===== src/rtl/chunked_seq_adder_pkg.sv =====
// Shared types for the chunked sequential adder: FSM encoding and add/sub mode codes.
package adder_pkg;

  typedef enum logic [1:0] {
    IDLE = 2'd0,
    BUSY = 2'd1,
    DONE = 2'd2
  } add_state_t;

  localparam logic MODE_ADD = 1'b0;
  localparam logic MODE_SUB = 1'b1;

endpackage


===== src/rtl/chunked_seq_adder_chunk_adder.sv =====
// CHUNK-bit combinational ripple adder, zero latency; no handshake.
// Also exposes the carry into the MSB so the caller can derive signed overflow.
module chunk_adder #(
  parameter int CHUNK = 8
) (
  input  logic [CHUNK-1:0] a,
  input  logic [CHUNK-1:0] b,
  input  logic             cin,
  output logic [CHUNK-1:0] sum,
  output logic             cout,
  output logic             cin_msb
);

  always_comb begin
    logic [CHUNK:0] c;
    c       = '0;
    sum     = '0;
    c[0]    = cin;
    for (int i = 0; i < CHUNK; i++) begin
      sum[i]   = a[i] ^ b[i] ^ c[i];
      c[i+1]   = (a[i] & b[i]) | (c[i] & (a[i] ^ b[i]));
    end
    cout    = c[CHUNK];
    cin_msb = c[CHUNK-1];
  end

endmodule


===== src/rtl/chunked_seq_adder.sv =====
// Multi-cycle add/sub, CHUNK bits per cycle; out_valid rises NCHUNK edges after accept.
// Result is held while out_valid && !out_ready; no new operation accepted until handshake.
module chunked_seq_adder
  import adder_pkg::*;
#(
  parameter int WIDTH = 32,
  parameter int CHUNK = 8
) (
  input  logic             clk,
  input  logic             reset,
  input  logic             in_valid,
  output logic             in_ready,
  input  logic [WIDTH-1:0] a,
  input  logic [WIDTH-1:0] b,
  input  logic             cin,
  input  logic             sub,
  output logic             out_valid,
  input  logic             out_ready,
  output logic [WIDTH-1:0] sum,
  output logic             cout,
  output logic             ovf
);

  localparam int NCHUNK = WIDTH / CHUNK;
  localparam int IDXW   = $clog2(NCHUNK) + 1;
  localparam logic [IDXW-1:0] LAST_IDX = IDXW'(NCHUNK - 1);

  if ((WIDTH % CHUNK) != 0) begin : g_bad_chunk
    $error("chunked_seq_adder: WIDTH must be a multiple of CHUNK");
  end

  add_state_t       state_q, state_d;
  logic [WIDTH-1:0] a_q, a_d;
  logic [WIDTH-1:0] b_q, b_d;
  logic [WIDTH-1:0] sum_q, sum_d;
  logic [IDXW-1:0]  idx_q, idx_d;
  logic             carry_q, carry_d;
  logic             cout_q, cout_d;
  logic             ovf_q, ovf_d;
  logic             in_ready_q, in_ready_d;
  logic             out_valid_q, out_valid_d;

  logic [CHUNK-1:0] a_chunk, b_chunk, s_chunk;
  logic             c_chunk, c_msb;

  assign a_chunk = a_q[idx_q*CHUNK +: CHUNK];
  assign b_chunk = b_q[idx_q*CHUNK +: CHUNK];

  chunk_adder #(.CHUNK(CHUNK)) u_chunk (
    .a       (a_chunk),
    .b       (b_chunk),
    .cin     (carry_q),
    .sum     (s_chunk),
    .cout    (c_chunk),
    .cin_msb (c_msb)
  );

  always_comb begin
    state_d     = state_q;
    a_d         = a_q;
    b_d         = b_q;
    sum_d       = sum_q;
    idx_d       = idx_q;
    carry_d     = carry_q;
    cout_d      = cout_q;
    ovf_d       = ovf_q;
    in_ready_d  = in_ready_q;
    out_valid_d = out_valid_q;
    case (state_q)
      IDLE: begin
        if (in_valid && in_ready_q) begin
          // Subtraction is a + ~b + 1, so the operand is inverted once at accept.
          a_d        = a;
          b_d        = (sub == MODE_ADD) ? b : ~b;
          carry_d    = (sub == MODE_SUB) ? 1'b1 : cin;
          idx_d      = '0;
          in_ready_d = 1'b0;
          state_d    = BUSY;
        end
      end
      BUSY: begin
        sum_d[idx_q*CHUNK +: CHUNK] = s_chunk;
        carry_d = c_chunk;
        idx_d   = idx_q + 1'b1;
        if (idx_q == LAST_IDX) begin
          // Carry into MSB differing from carry out is the same as sign-mismatch overflow.
          cout_d      = c_chunk;
          ovf_d       = c_chunk ^ c_msb;
          out_valid_d = 1'b1;
          state_d     = DONE;
        end
      end
      DONE: begin
        if (out_ready) begin
          out_valid_d = 1'b0;
          in_ready_d  = 1'b1;
          state_d     = IDLE;
        end
      end
      default: begin
        out_valid_d = 1'b0;
        in_ready_d  = 1'b1;
        state_d     = IDLE;
      end
    endcase
  end

  always_ff @(posedge clk) begin
    if (reset) begin
      state_q     <= IDLE;
      a_q         <= '0;
      b_q         <= '0;
      sum_q       <= '0;
      idx_q       <= '0;
      carry_q     <= 1'b0;
      cout_q      <= 1'b0;
      ovf_q       <= 1'b0;
      in_ready_q  <= 1'b1;
      out_valid_q <= 1'b0;
    end else begin
      state_q     <= state_d;
      a_q         <= a_d;
      b_q         <= b_d;
      sum_q       <= sum_d;
      idx_q       <= idx_d;
      carry_q     <= carry_d;
      cout_q      <= cout_d;
      ovf_q       <= ovf_d;
      in_ready_q  <= in_ready_d;
      out_valid_q <= out_valid_d;
    end
  end

  assign in_ready  = in_ready_q;
  assign out_valid = out_valid_q;
  assign sum       = sum_q;
  assign cout      = cout_q;
  assign ovf       = ovf_q;

endmodule


===== config.mk =====
export PLATFORM = ihp-sg13g2
export DESIGN_NAME = chunked_seq_adder
export DESIGN_NICKNAME = d
export VERILOG_FILES = /design/src/rtl/chunked_seq_adder_pkg.sv /design/src/rtl/chunked_seq_adder_chunk_adder.sv /design/src/rtl/chunked_seq_adder.sv
export SDC_FILE = /design/constraint.sdc
export NUM_CORES = 1
export LEC_CHECK = 0
export BUFFER_PORTS_ARGS = -buffer_cell sg13g2_buf_2
export CAP_MARGIN = 40
export CORE_MARGIN = 35
export CORE_UTILIZATION = 50
export DETAILED_ROUTE_END_ITERATION = 16
export HOLD_SLACK_MARGIN = 0.12
export PLACE_DENSITY = 0.84
export SLEW_MARGIN = 20
export SYNTH_ARGS = -nofsm -noshare
export SYNTH_HDL_FRONTEND = slang
export SYNTH_HIERARCHICAL = 1
export SYNTH_SLANG_ARGS = --single-unit
export TNS_END_PERCENT = 1

===== constraint.sdc =====
create_clock -name clk -period 2.2 [get_ports clk]
set_input_delay 0.22 -clock clk [delete_from_list [all_inputs] [get_ports clk]]
set_output_delay 0.22 -clock clk [all_outputs]
set_load 0.02 [all_outputs]

==> impl_metrics.env, run 1 <==
export IMPL_max_freq_ghz=0.482
export IMPL_synth_ff_type="dfrbpq_1"
export IMPL_synth_warnings=4
export IMPL_num_io_pins=106
export IMPL_nets=952
export IMPL_max_slew_margin=0.814
export IMPL_drt_iter0_drc=285
export IMPL_endpoint="sum[15]"
export IMPL_status="finished with violations"
export IMPL_rrSetupSlack_ns=0.13
export IMPL_cp_required_ns=2.38
export IMPL_routedWlPerCell_um=27.8
export IMPL_ys_types=33
export IMPL_core_area_mm2=0.0212
export IMPL_grt_util_metal2=0.171
export IMPL_netlist_area_mm2=0.0109
export IMPL_clk_pin_slew_ns=0.03
export IMPL_final_common_cell="buf_2"
export IMPL_grt_pass1_vias=5339
export IMPL_h_tree_depth=4
export IMPL_leakage_nw=556
export IMPL_ir_worst_vdd_uv=5220
export IMPL_hold_violations=0
export IMPL_rows=38
export IMPL_start_util=0.517
export IMPL_crit_start="idx_q[0]"
export IMPL_wl_um=24700
export IMPL_grt_overflow_total=0
export IMPL_grt_usage=0.0676
export IMPL_worstMarginPinSlew_ns=0.466
export IMPL_layout_common_cells="107 x buf_2, 106 x dfrbpq_1, 106 x tiehi, 76 x a21oi_1, 76 x buf_1"
export IMPL_start_kind="flop"
export IMPL_clock_path_buffers=2
export IMPL_die_area_mm2=0.0475
export IMPL_cts_resized=0
export IMPL_taps=0
export IMPL_io_buffers=105
export IMPL_areaGrowthSynthToFinish_pct=26.1
export IMPL_clock_sinks=106
export IMPL_via_per_inst=5.83
export IMPL_cts_tree="done"
export IMPL_wl_metal3_um=10600
export IMPL_cts_root_buffer="buf_8"
export IMPL_fin_crit_ns=2.07
export IMPL_setup_viol=0
export IMPL_n_fill_cell=1007
export IMPL_use_metal4=0.00126
export IMPL_skew_ns=0.00775
export IMPL_grt_use_metal3=0.105
export IMPL_endpoint_kind="flop"
export IMPL_synth_seq_cells=106
export IMPL_insertion_delay_ns=0.30
export IMPL_yosysSeqAreaShare=0.475
export IMPL_period_share=0.942
export IMPL_power_density_mw_per_mm2=368
export IMPL_antenna_left=0
export IMPL_metal2Wirelength_um=13200
export IMPL_numCtsBuffers=17
export IMPL_die_y_um=218
export IMPL_drive_gt1_frac=0.148
export IMPL_syn_inst=608
export IMPL_grt_busiest_layer="Metal2"
export IMPL_cp_max_fo=8
export IMPL_hp_class="primary input to flop"
export IMPL_drv_fanout=1
export IMPL_violations="fanout limit"
export IMPL_drv_cap=0
export IMPL_grt_start_max_net_pins=17
export IMPL_vias=5163
export IMPL_drtPass1Iterations=4
export IMPL_metal4_length_um=868
export IMPL_hold_worst_slack_ns=0.125
export IMPL_grt_pass1_wl_um=37000
export IMPL_arrival_ns=2.25
export IMPL_cts_hold_fix_buffers=28
export IMPL_cts_setup_buffers=0
export IMPL_place_hpwl_um=19400
export IMPL_timing_rr_end="sum[15]"
export IMPL_slew_violations=0
export IMPL_antenna_found_initial=0
export IMPL_n_antenna_cell=0
export IMPL_gp_congestion=0.553
export IMPL_drc=0
export IMPL_avgSynthCellArea_um2=18.0
export IMPL_die_w_um=218
export IMPL_ff2ff_path_depth=10
export IMPL_crit_type="flop to flop"
export IMPL_timing_rr_start="idx_q[0]"
export IMPL_finalSetupTns_ns=0
export IMPL_rsz0062_at_grt="no"
[cell type report]
class,count,area [um2],share of cell area
Clock buffer,17,749,0.0543
Timing Repair Buffer,212,1990,0.145
Inverter,6,32.7,0.00237
Clock inverter,6,32.7,0.00237
Sequential cell,106,5190,0.377
Multi-Input combinational cell,433,5020,0.364
Tie cell,106,769,0.0558
[where the power goes]
part,total (mW),switching (mW),internal (mW)
Sequential,2.80,0.0540,2.75
Clock,1.65,0.555,1.10
Combinational,0.615,0.323,0.292
[cells by family after synthesis]
group	after synthesis	synth area share
and+or+nand+nor	206	0.172
AOI/OAI and AO/OA	127	0.108
DFF	106	0.475
buffers and inverters	68	0.0654
muxes	51	0.114
xor gates and xnor gates	49	0.0651
other	1	0.000664
[synthesized netlist by cell type (6+ instances only)]
cell / n / area [um2]
dfrbpq_1: 106 / 5190
a21oi_1: 76 / 689
nor3_1: 67 / 608
nor2b_1: 64 / 581
o21ai_1: 41 / 372
xor2_1: 36 / 523
mux2_1: 35 / 635
nand3_1: 33 / 299
buf_2: 25 / 227
buf_1: 20 / 145
mux4_1: 16 / 610
xnor2_1: 13 / 189
nor2_1: 12 / 87.1
buf_4: 10 / 145
buf_8: 7 / 165
inv_1: 6 / 32.7
nand2_1: 6 / 43.5
[worst min path at each step]
stage,from,to,slack (ns),cells after the start
after global routing,a[10],a_q[10],0.13,3
final,a[10],a_q[10],0.13,3
after floorplan,b_q[12],b_q[12],0.27,2
after CTS,a[10],a_q[10],0.12,3
after global placement,b_q[11],b_q[11],0.28,2
after detailed placement,b_q[11],b_q[11],0.29,2
[state kept, by name (all words and copies together) (netlist names)]
name / flops
state_q: 2
carry_q: 1
cout: 1
idx_q: 3
a_q: 32
b_q: 32
sum: 32
ovf: 1
in_ready: 1
out_valid: 1
[layer usage]
layer / up-vias / share of wire
Metal5: - / 0.00073
Metal4: 2 / 0.035
Metal2: 2346 / 0.53
Metal1: 2670 / -
Metal3: 145 / 0.43
[metrics by stage]
step	cell area, um2	total power, mW	utilization	worst slack (ns)	instances
detailed placement	12600	3.40	0.593	0.171	835
floorplan	11700	3.24	-	0.444	713
finish	13800	5.07	0.651	0.127	886
CTS	13800	5.08	0.651	0.158	886
global route	13800	5.21	0.651	0.0122	886
global placement	12600	3.37	0.593	0.276	835
[worst max-delay path, stage by stage (launching register included)]
cell and delay, ns:
dfrbpq_1 0.24, buf_4 0.17, buf_1 0.19, mux4_1 0.22, nor2b_1 0.17, xor2_1 0.19, nor2b_1 0.17, a21o_1 0.16
xnor2_1 0.10, nor2b_1 0.20, mux2_1 0.14
(Power assumes the default switching activity.)
==> run 2: changes to the inputs <==
==> constraint.sdc (replaced) <==
create_clock -name clk -period 2.3 [get_ports clk]
set_input_delay 0.23 -clock clk [delete_from_list [all_inputs] [get_ports clk]]
set_output_delay 0.23 -clock clk [all_outputs]
set_load 0.02 [all_outputs]
==> impl_metrics.env, run 2 (synthesized netlist as in run 1, its figures left out) <==
export IMPL_power_density_mw_per_mm2=353
export IMPL_postPlaceCellArea_mm2=0.0126
export IMPL_clock_sinks=106
export IMPL_vias=5004
export IMPL_cp_max_fo=7
export IMPL_cts_hold_fix_buffers=23
export IMPL_rows=38
export IMPL_slowest_stage="dfrbpq_1"
export IMPL_setup_viol=0
export IMPL_die_area_mm2=0.0475
export IMPL_grt_busiest_layer="Metal2"
export IMPL_cp_cell_sequence="buf_2, buf_1, mux4_1, nor2b_1, xor2_1, nor2b_1, a21o_1, xnor2_1, nor2b_1, mux2_1"
export IMPL_cts_root_buffer="buf_8"
export IMPL_drtPass1Iterations=4
export IMPL_max_slew_margin=0.802
export IMPL_hp_class="primary input to flop"
export IMPL_cts_tree="done"
export IMPL_combPwrFrac=0.118
export IMPL_die_w_um=218
export IMPL_clock_path_buffers=2
export IMPL_core_area_mm2=0.0212
export IMPL_finalSetupTns_ns=0
export IMPL_slew_violations=0
export IMPL_use_metal4=0.000901
export IMPL_metal2Wirelength_um=12800
export IMPL_design_area_mm2=0.0137
export IMPL_arrival_ns=2.29
export IMPL_netSwitchingFraction=0.183
export IMPL_io_buffers=105
export IMPL_switching_power_mw=0.888
export IMPL_final_util=0.648
export IMPL_max_freq_ghz=0.473
export IMPL_via_per_inst=5.69
export IMPL_dp_cells=833
export IMPL_metal4_length_um=763
export IMPL_routedWlPerCell_um=27.3
export IMPL_drive_gt1_frac=0.152
export IMPL_num_io_pins=106
export IMPL_crit_type="flop to flop"
export IMPL_numCtsBuffers=17
export IMPL_worstMarginPinSlew_ns=0.497
export IMPL_antenna_found_initial=0
export IMPL_pre_cts_ws_ns=0.209
export IMPL_drv_fanout=1
export IMPL_cp_common_cell="nor2b_1"
export IMPL_status="finished with violations"
export IMPL_instances_no_fill=880
export IMPL_cts_resized=0
export IMPL_power_share_clock=0.327
export IMPL_grt_pass1_wl_um=36300
export IMPL_hold_violations=0
export IMPL_rsz0062_at_grt="no"
export IMPL_grt_usage=0.0667
export IMPL_drc=0
export IMPL_final_common_cell="buf_2"
export IMPL_grt_overflow_total=0
export IMPL_setup_ws_ns=0.186
export IMPL_cp_required_ns=2.48
export IMPL_cts_setup_buffers=0
export IMPL_taps=0
export IMPL_crit_start="idx_q[0]"
export IMPL_timing_rr_start="idx_q[0]"
export IMPL_nets=946
export IMPL_n_antenna_cell=0
export IMPL_violations="fanout limit"
export IMPL_wl_metal3_um=10500
export IMPL_die_y_um=218
export IMPL_crit_buf_inv=2
export IMPL_insertion_delay_ns=0.30
export IMPL_leakage_nw=560
export IMPL_endpoint_kind="flop"
export IMPL_layout_common_cells="110 x buf_2, 106 x dfrbpq_1, 106 x tiehi, 76 x a21oi_1, 71 x buf_1"
export IMPL_grt_use_metal3=0.106
export IMPL_skew_ns=0.00455
export IMPL_start_kind="flop"
export IMPL_hp_start="a[24]"
export IMPL_ir_worst_vdd_uv=7350
export IMPL_critPathMaxStageDelay_ns=0.33
export IMPL_antenna_left=0
export IMPL_areaGrowthSynthToFinish_pct=25.5
export IMPL_grt_util_metal2=0.166
export IMPL_grt_start_max_net_pins=17
export IMPL_grt_pass1_vias=5223
export IMPL_power_frac_seq=0.554
export IMPL_start_util=0.517
export IMPL_p_int_mw=3.95
export IMPL_wl_um=24000
export IMPL_drv_cap=0
export IMPL_path_delay_family="simple AND/OR/NAND/NOR gates"
export IMPL_gp_congestion=0.556
export IMPL_place_hpwl_um=19100
export IMPL_fin_crit_ns=2.11
export IMPL_ff2ff_path_depth=10
export IMPL_h_tree_depth=4
export IMPL_drt_iter0_drc=249
export IMPL_crit_cells=10
export IMPL_worst_hold_path_num_cells=3
export IMPL_period_share=0.919
export IMPL_clk_pin_slew_ns=0.03
## run 2: cell count changes in the layout (fill, tap and decap cells not counted)
| cell | previous run | this run |
|---|---|---|
| buf_2 | 107 | 110 |
| buf_4 | 1 | 0 |
| buf_8 | 1 | 2 |
| dlygate4sd3_1 | 28 | 24 |
| buf_1 | 76 | 71 |
## run 2: worst paths after layout
check                               end  slack [ns]
worst min-delay path            a_q[24]        0.14
worst max-delay path            sum[23]        0.19
worst min register to register   b_q[8]        0.29
worst max register to register  sum[23]        0.19
## run 2: final cells by class
type | count | area, um2
inverter | 6 | 32.7
clock buffer | 17 | 749
fill | 1007 | 7440
clock inverter | 6 | 32.7
timing repair buffer | 206 | 1930
tie | 106 | 769
sequential | 106 | 5190
multi-input combinational | 433 | 5020
## run 2: worst reg2reg max path: cells and delay by family (launching register included)
| kind | cells | stage delay, ns |
|---|---|---|
| buffers and inverters | 2 | 0.39 |
| AOI/OAI and AO/OA | 1 | 0.15 |
| xor gates and xnor gates | 2 | 0.29 |
| and+or+nand+nor | 3 | 0.52 |
| DFF | 1 | 0.33 |
| muxes | 2 | 0.32 |
## run 2: power groups by stage
stage / Sequential, mW / Clock [mW] / Combinational, mW
detailed placement: 2.71 / 0 / 0.537
global route: 2.69 / 1.67 / 0.630
global placement: 2.70 / 0 / 0.525
finish: 2.68 / 1.58 / 0.574
CTS: 2.68 / 1.60 / 0.567
floorplan: 2.68 / 0 / 0.415
## run 2: per-layer routing
layer | part of all wire | vias to the layer above
Metal1 | - | 2662
Metal2 | 0.53 | 2227
Metal3 | 0.44 | 115
Metal4 | 0.032 | 0
Metal5 | 0 | -
## run 2: through the flow
stage	power, mW	hold slack [ns]
after global routing	4.99	0.124
final	4.84	0.136
after CTS	4.86	0.121
after floorplan	3.10	0.270
after global placement	3.23	0.284
after detailed placement	3.24	0.291
==> run 3: changes to the inputs <==
--- a/config.mk
+++ b/config.mk
@@ -15,6 +15,5 @@
 export SLEW_MARGIN = 20
 export SYNTH_ARGS = -nofsm -noshare
 export SYNTH_HDL_FRONTEND = slang
-export SYNTH_HIERARCHICAL = 1
 export SYNTH_SLANG_ARGS = --single-unit
 export TNS_END_PERCENT = 1
==> impl_metrics.env, run 3 <==
export IMPL_n_fill_cell=1063
export IMPL_setup_viol=0
export IMPL_synthTopCellsByCount="106 x dfrbpq_1, 105 x nor2_1, 98 x nand2_1"
export IMPL_drv_cap=0
export IMPL_taps=0
export IMPL_clock_path_buffers=2
export IMPL_grt_usage=0.0705
export IMPL_num_io_pins=106
export IMPL_power_density_mw_per_mm2=376
export IMPL_grt_pass1_wl_um=38500
export IMPL_netlist_area_mm2=0.0107
export IMPL_slowest_stage="o21ai_1"
export IMPL_synth_ff_type="dfrbpq_1"
export IMPL_yosysSeqAreaShare=0.484
export IMPL_worstMarginPinSlew_ns=0.535
export IMPL_layout_common_cells="109 x buf_2, 106 x dfrbpq_1, 106 x tiehi, 105 x nor2_1, 98 x nand2_1"
export IMPL_wl_um=25300
export IMPL_rsz0062_at_grt="no"
export IMPL_finalSetupTns_ns=0
export IMPL_cts_root_buffer="buf_8"
export IMPL_final_common_cell="buf_2"
export IMPL_design_area_mm2=0.0137
export IMPL_fin_crit_ns=2.10
export IMPL_violations="fanout limit"
export IMPL_ys_types=36
export IMPL_cp_max_fo=8
export IMPL_synth_warnings=1
export IMPL_max_freq_ghz=0.477
export IMPL_grt_start_max_net_pins=17
export IMPL_synth_most_common_cell="dfrbpq_1"
export IMPL_power_mw=5.15
export IMPL_avgSynthCellArea_um2=16.1
export IMPL_ir_worst_vdd_uv=10400
export IMPL_start_kind="flop"
export IMPL_die_area_mm2=0.0468
export IMPL_clock_sinks=106
export IMPL_drtPass1Iterations=5
export IMPL_h_tree_depth=4
export IMPL_slew_violations=0
export IMPL_leakage_nw=537
export IMPL_grt_overflow_total=0
export IMPL_synth_seq_cells=106
export IMPL_rows=38
export IMPL_netSwitchingFraction=0.208
export IMPL_ff2ff_path_depth=9
export IMPL_syn_inst=667
export IMPL_antenna_left=0
export IMPL_max_slew_margin=0.787
export IMPL_arrival_ns=2.25
export IMPL_start_util=0.510
export IMPL_n_antenna_cell=0
export IMPL_nets=1009
export IMPL_yosys_area_top_type="dfrbpq_1"
export IMPL_drt_iter0_drc=286
export IMPL_via_per_inst=5.73
export IMPL_io_buffers=105
export IMPL_insertion_delay_ns=0.30
export IMPL_cp_cell_sequence="buf_1, mux4_1, a22oi_1, a21o_2, a221oi_1, nor3_2, o21ai_1, nand3_1, a221oi_1"
export IMPL_numCtsBuffers=17
export IMPL_switching_power_mw=1.07
export IMPL_synth_compound_area_share=0.0954
export IMPL_synthSimpleGateAreaFrac=0.248
export IMPL_place_hpwl_um=19800
export IMPL_synthTopCellsByArea="dfrbpq_1 48%, nor2_1 7.1%, nand2_1 6.6%, xor2_1 5.7%, a21oi_1 4.9%"
export IMPL_power_share_clock=0.308
export IMPL_synth_xor_area_share=0.0663
export IMPL_drc=0
export IMPL_synthMuxAreaShare=0.0531
export IMPL_drive_gt1_frac=0.142
export IMPL_critPathMaxStageDelay_ns=0.34
export IMPL_endpoint_kind="flop"
export IMPL_cts_tree="done"
export IMPL_cp_common_cell="a221oi_1"
export IMPL_worst_hold_path_num_cells=3
export IMPL_cp_required_ns=2.45
export IMPL_combPwrFrac=0.151
export IMPL_routedWlPerCell_um=26.8
export IMPL_clk_pin_slew_ns=0.03
export IMPL_die_y_um=216
export IMPL_synth_top_area_share=0.484
export IMPL_period_share=0.911
export IMPL_skew_ns=0.00914
export IMPL_gp_congestion=0.540
export IMPL_p_int_mw=4.08
export IMPL_vias=5405
export IMPL_areaGrowthSynthToFinish_pct=27.9
export IMPL_core_area_mm2=0.0210
export IMPL_synth_comb_area_leader="simple AND/OR/NAND/NOR gates"
export IMPL_grt_pass1_vias=5559
export IMPL_die_w_um=216
export IMPL_postPlaceCellArea_mm2=0.0124
export IMPL_hold_violations=0
export IMPL_drv_fanout=1
export IMPL_status="finished with violations"
export IMPL_crit_type="flop to flop"
export IMPL_power_frac_seq=0.540
export IMPL_hp_class="primary input to flop"
export IMPL_antenna_found_initial=0
## run 3: changes by cell type after synthesis, sizes merged, moves of 19 or more
cell,change
nand2,+92
nor2,+92
a21oi,-19
mux2,-29
nor2b,-62
nor3,-27
## run 3: through the flow
| stage | cells | util | setup WS [ns] | hold WS (ns) |
|---|---|---|---|---|
| detailed placement | 888 | 0.590 | 0.234 | 0.282 |
| floorplan | 772 | - | 0.762 | 0.277 |
| global placement | 888 | 0.590 | 0.346 | 0.279 |
| global route | 943 | 0.652 | 0.0990 | 0.136 |
| CTS | 936 | 0.647 | 0.224 | 0.122 |
| finish | 943 | 0.652 | 0.204 | 0.148 |
## run 3: kinds of logic after synthesis
logic type      after synthesis
simple gates                324
compound gates              106
flops                       106
buf+inv                      63
xor+xnor                     49
mux                          18
other cells                   1
## run 3: cell type report
class / instances / area (um2) / area share
multi-input cells: 497 / 4960 / 0.362
tie cells: 106 / 769 / 0.0561
flip-flops and latches: 106 / 5190 / 0.379
inverters: 14 / 79.8 / 0.00582
clock inverters: 6 / 32.7 / 0.00238
clock buffers: 17 / 749 / 0.0547
repair buffers: 197 / 1930 / 0.140
## run 3: layer usage
metal	vias up	wire (um)	track usage
Metal5	-	0	0
Metal4	0	943	0.000636
Metal3	150	10900	0.110
Metal2	2458	13400	0.179
Metal1	2797	-	-
## run 3: final timing paths
path              slack (ns)      end      from
hold reg to reg         0.29  sum[11]   sum[11]
setup reg to reg        0.20     cout  idx_q[0]
setup / recovery        0.20     cout  idx_q[0]
hold / removal          0.15  a_q[27]     a[27]
## run 3: worst max-delay path: cells and delay by family, from the launching register on
kind	cells	cell delay [ns]
AND/OR/NAND/NOR	2	0.26
flip-flops	1	0.21
multiplexers	1	0.31
buffers and inverters	1	0.24
AO/OA/AOI/OAI	5	0.93
## run 3: power by group through the flow
stage          Combinational, mW  Sequential, mW  Clock, mW
6_report                   0.780            2.78       1.59
5_1_grt                    0.861            2.79       1.67
4_1_cts                    0.762            2.78       1.61
3_5_place_dp               0.728            2.80          0
3_3_place_gp               0.704            2.80          0
2_1_floorplan              0.525            2.78          0
## run 3: what timing repair did
action / 4_1_cts / 5_1_grt
hold endpoints to repair: 25 / 7
resized for setup: 0 / 0
setup buffers: 0 / 0
hold buffers: 25 / 7
